===== src/rtl/psum_readback.sv =====
// psum_readback: read-side engine for the partial-sums bank.
// On a start pulse it reads row_count consecutive rows (wrapping mod 2048)
// through the bank's s_en/s_addr/s_dout port. Each returned 512-bit row goes
// into a small output FIFO, and the FIFO drives a valid/ready stream with
// m_tlast on the final row.
// Optional build macro PSUM_COL_MASK_EN: when defined, lanes above the
// latched last_col are zeroed as rows enter the FIFO.
module psum_readback #(
    parameter int RD_LATENCY = 1,
    parameter int FIFO_DEPTH = 4
) (
    input  logic         clk,
    input  logic         resetn,
    input  logic         start,
    input  logic [10:0]  row_start,
    input  logic [11:0]  row_count,
    input  logic [4:0]   last_col,
    output logic         s_en,
    output logic [16:0]  s_addr,
    input  logic [511:0] s_dout,
    output logic [511:0] m_tdata,
    output logic         m_tvalid,
    input  logic         m_tready,
    output logic         m_tlast,
    output logic         busy,
    output logic         done
);
    localparam int AW = $clog2(FIFO_DEPTH);
    localparam int CW = AW + 1;

    localparam logic [1:0] ST_IDLE   = 2'd0;
    localparam logic [1:0] ST_ISSUE  = 2'd1;
    localparam logic [1:0] ST_DRAIN  = 2'd2;
    localparam logic [1:0] ST_FINISH = 2'd3;

    logic [1:0]            state_q, state_d;
    logic [10:0]           row_q, row_d;       // next row to issue
    logic [11:0]           left_q, left_d;     // issues still to make
    logic [11:0]           total_q, total_d;   // latched row_count
    logic [11:0]           beat_q, beat_d;     // beats accepted so far
    logic [RD_LATENCY-1:0] rd_pend_q, rd_pend_d;
    logic [CW-1:0]         fifo_count_q, fifo_count_d;
    logic [AW-1:0]         wptr_q, rptr_q;
    logic [511:0]          fifo_mem_q [FIFO_DEPTH];
    logic [511:0]          wdata;
    logic [10:0]           addr_row;
    logic [7:0]            inflight;
    logic                  push, pop, issue_ok, start_acc;

    function automatic logic [7:0] count_ones(input logic [RD_LATENCY-1:0] v);
        logic [7:0] n;
        n = 8'd0;
        for (int i = 0; i < RD_LATENCY; i++) begin
            n = n + {7'd0, v[i]};
        end
        return n;
    endfunction

    assign start_acc = (state_q == ST_IDLE) && start;
    assign m_tvalid  = (fifo_count_q != '0);
    assign pop       = m_tvalid && m_tready;
    // The oldest pending read lands on s_dout this cycle.
    assign push      = rd_pend_q[RD_LATENCY-1];
    assign inflight  = count_ones(rd_pend_q);
    // A beat leaving this cycle frees its slot in time for a new read, which
    // keeps one row per cycle flowing when FIFO_DEPTH = RD_LATENCY+1.
    assign issue_ok  = (8'(fifo_count_q) + inflight) < (8'(FIFO_DEPTH) + 8'(pop));

    assign busy      = (state_q == ST_ISSUE) || (state_q == ST_DRAIN);
    assign done      = (state_q == ST_FINISH);
    assign m_tdata   = m_tvalid ? fifo_mem_q[rptr_q] : '0;
    assign m_tlast   = m_tvalid && (beat_q == total_q - 12'd1);
    assign s_addr    = s_en ? {addr_row, 6'b0} : 17'd0;

    // Read issue: the first row goes out in the start cycle straight from row_start.
    always_comb begin
        s_en     = 1'b0;
        addr_row = row_q;
        if (state_q == ST_IDLE) begin
            s_en     = start && (row_count != 12'd0);
            addr_row = row_start;
        end else if (state_q == ST_ISSUE) begin
            s_en = issue_ok;
        end
    end

    // Track each issued read until its data returns RD_LATENCY cycles later.
    always_comb begin
        rd_pend_d    = rd_pend_q << 1;
        rd_pend_d[0] = s_en;
    end

`ifdef PSUM_COL_MASK_EN
    logic [4:0] last_col_q;

    // Latch the highest live lane together with the other launch values.
    always_ff @(posedge clk or negedge resetn) begin
        if (!resetn) begin
            last_col_q <= 5'd0;
        end else if (start_acc) begin
            last_col_q <= last_col;
        end
    end

    // Zero the lanes above last_col as the row enters the FIFO.
    always_comb begin
        wdata = s_dout;
        for (int i = 0; i < 32; i++) begin
            if (5'(i) > last_col_q) begin
                wdata[16*i +: 16] = 16'h0000;
            end
        end
    end
`else
    logic unused_last_col;
    assign unused_last_col = ^last_col;
    assign wdata = s_dout;
`endif

    // Sequencer next state: launch, issue, drain, then the done pulse.
    always_comb begin
        state_d      = state_q;
        row_d        = row_q;
        left_d       = left_q;
        total_d      = total_q;
        beat_d       = pop ? beat_q + 12'd1 : beat_q;
        fifo_count_d = fifo_count_q + CW'(push) - CW'(pop);
        case (state_q)
            ST_IDLE: begin
                if (start) begin
                    total_d = row_count;
                    beat_d  = 12'd0;
                    if (row_count == 12'd0) begin
                        left_d  = 12'd0;
                        state_d = ST_FINISH;
                    end else begin
                        row_d   = row_start + 11'd1;
                        left_d  = row_count - 12'd1;
                        state_d = (row_count == 12'd1) ? ST_DRAIN : ST_ISSUE;
                    end
                end
            end
            ST_ISSUE: begin
                if (s_en) begin
                    row_d  = row_q + 11'd1;
                    left_d = left_q - 12'd1;
                    if (left_q == 12'd1) begin
                        state_d = ST_DRAIN;
                    end
                end
            end
            ST_DRAIN: begin
                if ((inflight == 8'd0) &&
                    ((fifo_count_q == '0) || ((fifo_count_q == CW'(1)) && pop))) begin
                    state_d = ST_FINISH;
                end
            end
            ST_FINISH: state_d = ST_IDLE;
            default:   state_d = ST_IDLE;
        endcase
    end

    // Control registers; reset also drops any reads still in flight.
    always_ff @(posedge clk or negedge resetn) begin
        if (!resetn) begin
            state_q      <= ST_IDLE;
            row_q        <= 11'd0;
            left_q       <= 12'd0;
            total_q      <= 12'd0;
            beat_q       <= 12'd0;
            rd_pend_q    <= '0;
            fifo_count_q <= '0;
            wptr_q       <= '0;
            rptr_q       <= '0;
        end else begin
            state_q      <= state_d;
            row_q        <= row_d;
            left_q       <= left_d;
            total_q      <= total_d;
            beat_q       <= beat_d;
            rd_pend_q    <= rd_pend_d;
            fifo_count_q <= fifo_count_d;
            wptr_q       <= wptr_q + AW'(push);
            rptr_q       <= rptr_q + AW'(pop);
        end
    end

    // FIFO storage; contents are only meaningful below fifo_count_q.
    always_ff @(posedge clk) begin
        if (push) begin
            fifo_mem_q[wptr_q] <= wdata;
        end
    end

endmodule


===== config.mk =====
export PLATFORM = asap7
export DESIGN_NAME = psum_readback
export DESIGN_NICKNAME = d
export VERILOG_FILES = /design/src/rtl/psum_readback.sv
export SDC_FILE = /design/constraint.sdc
export NUM_CORES = 2
export LEC_CHECK = 0
export CAP_MARGIN = 30
export CORE_MARGIN = 1
export CORE_UTILIZATION = 57
export CORNER = WC
export CTS_CLUSTER_SIZE = 8
export DETAILED_ROUTE_END_ITERATION = 12
export DONT_BUFFER_PORTS = 1
export GPL_TIMING_DRIVEN = 0
export PLACE_DENSITY = 0.9
export SLEW_MARGIN = 20
export SYNTH_ARGS = -nofsm -noshare
export SYNTH_HDL_FRONTEND = slang
export SYNTH_SLANG_ARGS = --single-unit

===== constraint.sdc =====
# times in ps, capacitances in fF
create_clock -name clk -period 530 [get_ports clk]
set_clock_uncertainty 15 [all_clocks]
set_input_delay 79.5 -clock clk [delete_from_list [all_inputs] [get_ports clk]]
set_output_delay 79.5 -clock clk [all_outputs]
set_load 5 [all_outputs]

After elaboration in Yosys (flattened, before gate mapping)
Memories as Yosys holds them, arrays and structs flattened.
Cells that the tools add are included.
{"block": "word_totals", "ff_bits": 57, "ramBits": 2048, "in_bits": 544, "out_inout_bits": 534, "word_cells": 78, "mem_count": 1}
{"block": "classes", "add_sub_neg": 12, "order_cmp": 1, "n_eq_ne": 12, "muxes": 25, "reduce_logical": 18}
{"memory": "fifo_mem_q", "depth": 4, "width": 512, "read_ports": 1, "rd_clocked_by_memory_dff": 0, "write_ports": 1, "line_no": "44", "rtl": "logic [511:0] fifo_mem_q [FIFO_DEPTH];"}
{"op": "$mux W512", "n": 1}
{"op": "$mux W12", "n": 6}
{"op": "$mux W11", "n": 4}
{"op": "$sub A12 B1 Y12 const B", "n": 3}
{"op": "$eq A12 B1 Y1 const B", "n": 2}
{"op": "$pmux W12 S2", "n": 1}
{"op": "$add A11 B1 Y11 const B", "n": 2}
{"op": "$pmux W11 S2", "n": 1}
{"op": "$mux W17", "n": 1}
{"op": "$add A12 B1 Y12 const B", "n": 1}
{"op": "$eq A12 B12 Y1", "n": 1}
{"op": "$logic_not A12 Y1", "n": 1}
{"op": "$mux W2", "n": 6}
{"op": "$reduce_bool A12 Y1", "n": 1}
{"op": "$logic_not A8 Y1", "n": 1}
{"op": "$pmux W2 S4", "n": 1}
{"op": "$reduce_and A4 Y1", "n": 2}
{"op": "$ne A2 B2 Y1 const B", "n": 3}
{"op": "$logic_and A1 B1 Y1", "n": 5}
{"op": "$add A2 B1 Y2", "n": 2}
{"op": "$add A3 B1 Y4", "n": 1}
{"op": "$add A3 B1 Y4 const A", "n": 1}
{"op": "$eq A2 B2 Y1 const B", "n": 2}
{"op": "$lt A4 B4 Y1", "n": 1}
{"op": "13 further kinds", "n": 18}

Depth between registers and ports, before layout
{"block": "logic_depth", "ltp_word": 8, "ltp_mapped": 9, "mapped_depth_nobuf": 6}

Worst setup path after synthesis
OpenSTA, ideal clock, no wires.
{"block": "synth_path", "path_kind": "reg-to-output", "startpoint": "register total_q[0]", "endpoint": "output m_tlast", "arrival_ps": 463.8, "t_required_ps": 435.5, "slack_ps": -28.3, "stages_incl_launch_ff": 9, "cell_sequence": "DFFASRHQNx1 -> BUFx2 -> AND4x1 -> AND3x1 -> XNOR2x2 -> OA211x2 -> AND4x1 -> OA211x2 -> BUFx2"}
{"block": "synth_via", "elab_chain_len": 3}
{"item": "start, declared", "line_no": "39", "rtl": "logic [11:0] total_q, total_d;"}
{"item": "start signal, assigned", "line_no": "179", "rtl": "total_q <= total_d;"}
{"item": "$sub A12 B1 Y12", "line_no": "72", "rtl": "assign m_tlast = m_tvalid && (beat_q == total_q - 12'd1);"}
{"item": "$eq A12 B12 Y1", "line_no": "72"}
{"item": "$logic_and A1 B1 Y1", "line_no": "72"}
{"item": "end, declared", "line_no": "24", "rtl": "output logic m_tlast,"}
Every way passes these cells.

Worst setup path after layout
{"block": "layout_path", "startpoint": "register fifo_count_q[1]", "endpoint": "output s_addr[15]"}
{"block": "layout_via", "elab_chain_len": 7}
{"item": "start, declared", "line_no": "42", "rtl": "logic [CW-1:0] fifo_count_q, fifo_count_d;"}
{"item": "start signal, assigned", "line_no": "182", "rtl": "fifo_count_q <= fifo_count_d;"}
{"item": "$reduce_bool A3 Y1", "line_no": "60", "rtl": "assign m_tvalid = (fifo_count_q != '0);"}
{"item": "$logic_and A1 B1 Y1", "line_no": "61", "rtl": "assign pop = m_tvalid && m_tready;"}
{"item": "$add A3 B1 Y4", "line_no": "67", "rtl": "assign issue_ok = (8'(fifo_count_q) + inflight) < (8'(FIFO_DEPTH) + 8'(pop));"}
{"item": "$lt A4 B4 Y1 (*)", "line_no": "67"}
{"item": "$mux W1 (*)", "line_no": "82", "rtl": "end else if (state_q == ST_ISSUE) begin"}
{"item": "$mux W1 (*)", "line_no": "79", "rtl": "if (state_q == ST_IDLE) begin"}
{"item": "named net s_en", "line_no": "18", "rtl": "output logic s_en,"}
{"item": "$mux W17 (*)", "line_no": "73", "rtl": "assign s_addr = s_en ? {addr_row, 6'b0} : 17'd0;"}
{"item": "end, declared", "line_no": "19", "rtl": "output logic [16:0] s_addr,"}
Mark *: on every way through the listed nets, which the timed path passes. The rest lies on a longest branch.

==> impl_metrics.csv <==
group,metric,value,unit
routing,drtIter0Drc,4274,
cells_and_area,fill_cells,6856,
sta,worstMarginPinSlew,159,ps
synthesis,dominantRegCellSynth,"DFFHQNx1",
critical_path,worstSetupStartpointType,"flip-flop",
synthesis,syn_inst,11100,
critical_path,r2r_end,"fifo_mem_q[1][415]$_DFFE_PP_",
cells_and_area,drive_gt1_frac,0.399,
floorplan,pin_count,1078,
clock_network,htreeDepth,5,
min_path,holdPathStages,5,
cells_and_area,insertedDiodeCount,0,
critical_path,ff2ff_path_depth,10,
sta,rsz0062_at_grt,"yes",
synthesis,ys_seq_elements,2105,
grt,grt_pass1_vias,116000,
synthesis,yosysTopAreaCellShare,0.430,
synthesis,synth_cell_type_count,42,
min_path,hold_path_end,"state_q[0]$_DFFE_PN0P_",
floorplan,die-width,51.4,um
floorplan,rows,182,
grt,grt_overflow,0,
place,hpwl,27.7,mm
clock_network,cts_max_path_buffers,4,
pwr,total_power,30000,uW
pwr,internal-power,18000,uW
synthesis,ys_async_sr_fraction,0.0271,
pwr,power.density,16900,mW/mm^2
routing,vias,136000,
critical_path,arrival,647,ps
grt,gr-usage-all-layers,0.227,
grt,grt_pass1_wl,74.1,mm
pwr,p_switching,11900,uW
clock_network,root_buffer,"BUFx16f",
pwr,p_sw_frac,0.398,
clock_network,cts_tree,"built",
critical_path,required,436,ps
run_status,violations,"negative setup slack",
run_status,status,"finished with violations",
routing,dr.pass1.iters,6,
place,portBuffers,0,
cells_and_area,stdcell_count,14700,
floorplan,dieArea,0.00264,sq mm
critical_path,end_kind,"output pin",
routing,wl_per_cell,3.92,um
critical_path,r2r_slack,-188,ps
cells_and_area,nNetsFinal,14800,
min_path,hp-class,"in -> reg",
cells_and_area,utilization,0.734,
routing,routed_wirelength,57.7,mm
routing,drc,0,
sta,max_freq,1.35,GHz
synthesis,yosys.area.top_type,"DFFHQNx1",
synthesis,yosysSeqAreaShare,0.446,
floorplan,core_area,0.00242,sq mm
synthesis,syn_area_per_cell,0.125,sq um
place,gp_congestion,0.617,
clock_network,cts.sinks,2105,
sta,hold_viol,0,
clock_network,cts_made_buffers,313,
critical_path,critPathKind,"reg -> out",
place,dp_cells,11600,
pwr,pwr-share-comb,0.492,
sta,setup_slack,-211,ps
critical_path,crit_fanout,6,
pwr,ir_drop,7560,uV
sta,setup_viol,2607,
sta,period_share,1.40,
synthesis,ys_top_cells_by_area,"DFFHQNx1 43%, AO21x1 13%, NOR2x1 13%, OA211x2 8.8%, NAND2x1 6.7%",
pwr,clockPowerShare,0.213,
clock_network,worst_setup_hold_path_clk_slew,17,ps
pwr,p_leak,21.8,uW
cells_and_area,syn_to_final_growth,28.0,%
floorplan,die_h,51.4,um
min_path,min-delay-start,"row_count[2]",
critical_path,r2r_start,"push$_DFF_PN0_",
floorplan,start_util,0.573,
routing,ant_nets,0,
pwr,power_frac_seq,0.296,
sta,drv_slew,0,
sta,min_period,741,ps
synthesis,syn-cell-area,0.00139,sq mm
flow_run,drv_cap,0,
synthesis,ys_warn_count,1,
grt,grt_max_degree,56,
clock_network,clk_latency,185,ps
routing,vias_per_cell,9.24,
sta,relSlewSlack,0.504,
## worst max path at each step
stage | from | end | slack [ps] | depth (start not counted)
global placement | rptr_q[0]$_DFF_PN0_ | m_tdata[251] | -190 | 6
CTS | total_q[0]$_DFFE_PN0P_ | m_tlast | -205 | 8
detailed placement | rptr_q[1]$_DFF_PN0_ | m_tdata[44] | -175 | 7
floorplan | row_count[3] | s_addr[14] | -7 | 8
finish | fifo_count_q[1]$_DFF_PN0_ | s_addr[15] | -211 | 7
global route | fifo_count_q[1]$_DFF_PN0_ | s_addr[15] | -220 | 7
## metal layers
metal | wire, um | GRT usage | up-vias | share of wire
M1 | - | - | 42500 | -
M7 | 239 | 0 | - | 0.0041
M4 | 10700 | 0.102 | 5292 | 0.19
M6 | 178 | 0.00183 | 100 | 0.0031
M3 | 27100 | 0.471 | 20600 | 0.47
M2 | 13100 | 0.413 | 67200 | 0.23
M5 | 6320 | 0.130 | 218 | 0.11
## flip-flops by register name (all words and copies together), names as in the netlist
name	count
beat_q	12
fifo_count_q	3
fifo_mem_q	2048
left_q	12
push	1
row_q	11
rptr_q	2
state_q	2
total_q	12
wptr_q	2
## cell type report
class | instances | area (sq um) | share of cell area
Inverter | 1061 | 46.7 | 0.0263
Timing Repair inverter | 1 | 0.117 | 0.0000656
Timing Repair Buffer | 2779 | 212 | 0.119
Buffer | 895 | 87.8 | 0.0494
Clock buffer | 330 | 136 | 0.0764
Tie cell | 63 | 2.76 | 0.00155
Clock inverter | 9 | 2.20 | 0.00124
Tap cell | 456 | 13.3 | 0.00748
Multi-Input combinational cell | 7007 | 659 | 0.371
Sequential cell | 2105 | 619 | 0.348
## through the flow
step           hold WS [ps]  cell area, sq um  TNS, ps  setup WS (ps)
6_report               12.5              1780  -361461           -211
2_1_floorplan          36.3              1390    -19.0          -6.72
5_1_grt                2.03              1780  -409243           -220
3_3_place_gp           38.0              1410  -224999           -190
4_1_cts                -124              1750  -268057           -205
3_5_place_dp           37.8              1410  -224951           -175
## worst max-delay path: stages, from the launching register on
cell,delay [ps]
DFFASRHQNx1,120
OA21x2,54
OR3x1,65
AOI22x1,43
INVx2,41
BUFx12f,41
OA211x2,57
BUFx6f,33
## power groups by stage
stage | clock network (uW) | registers, uW | logic, uW
2_1_floorplan | 0 | 8540 | 10700
3_3_place_gp | 0 | 8630 | 12300
3_5_place_dp | 0 | 8680 | 12500
4_1_cts | 6210 | 8610 | 13500
5_1_grt | 6430 | 8890 | 14800
6_report | 6370 | 8860 | 14700
## timing repair
item,4_1_cts,5_1_grt
hold buffers,2401,278
gates cloned,46,9
pin swaps,156,122
endpoints found under the setup margin,2570,2594
setup buffers,24,24
endpoints found under the hold margin,2160,317
## synth_stat cells, types with 3 or more instances
| cell type | instances |
|---|---|
| AND2x2 | 13 |
| AND3x1 | 38 |
| AND4x1 | 10 |
| AND5x1 | 3 |
| AO21x1 | 2094 |
| AO221x1 | 3 |
| AO31x2 | 3 |
| AO32x1 | 9 |
| AOI21x1 | 9 |
| AOI22x1 | 6 |
| BUFx2 | 866 |
| BUFx3 | 30 |
| BUFx6f | 3 |
| DFFASRHQNx1 | 57 |
| DFFHQNx1 | 2048 |
| INVx1 | 1059 |
| NAND2x1 | 1064 |
| NOR2x1 | 2068 |
| NOR3x1 | 4 |
| OA211x2 | 1049 |
| OA21x2 | 530 |
| OA22x2 | 3 |
| OAI21x1 | 16 |
| OR2x2 | 9 |
| OR3x1 | 18 |
| OR4x1 | 12 |
| OR5x1 | 3 |
| XNOR2x2 | 14 |
| XOR2x2 | 16 |
## cells in the final DEF, fill, tap and decap left out, drive strengths merged, types with 2 or more instances in the layout
cell and instances:
NOR3 4, AND3 38, AO21 2094, OAI21 16, XNOR2 15, OR3 19, AOI22 6, AO31 3
BUF 4004, NOR2 2068, DFFASRHQN 57, CKINVDC 4, XOR2 16, TIELO 6, OA21 530, OR4 12
AO222 2, AO32 9, OR5 3, AND5 3, OR2 9, AO22 2, OA222 2, DFFHQN 2048
AND2 13, INV 1067, AOI21 9, OA22 3, TIEHI 57, AO221 3, AOI211 2, OA211 1049
AND4 10, NAND2 1064
## cell families after synthesis
| logic type | share of synthesized area |
|---|---|
| buffers and inverters | 0.0812 |
| other | 0.0000630 |
| xor gates and xnor gates | 0.00359 |
| DFF | 0.446 |
| adders and majority gates | 0.000147 |
| and+or+nand+nor | 0.205 |
| AOI/OAI and AO/OA | 0.265 |
Power figures use the tool's default switching activity.
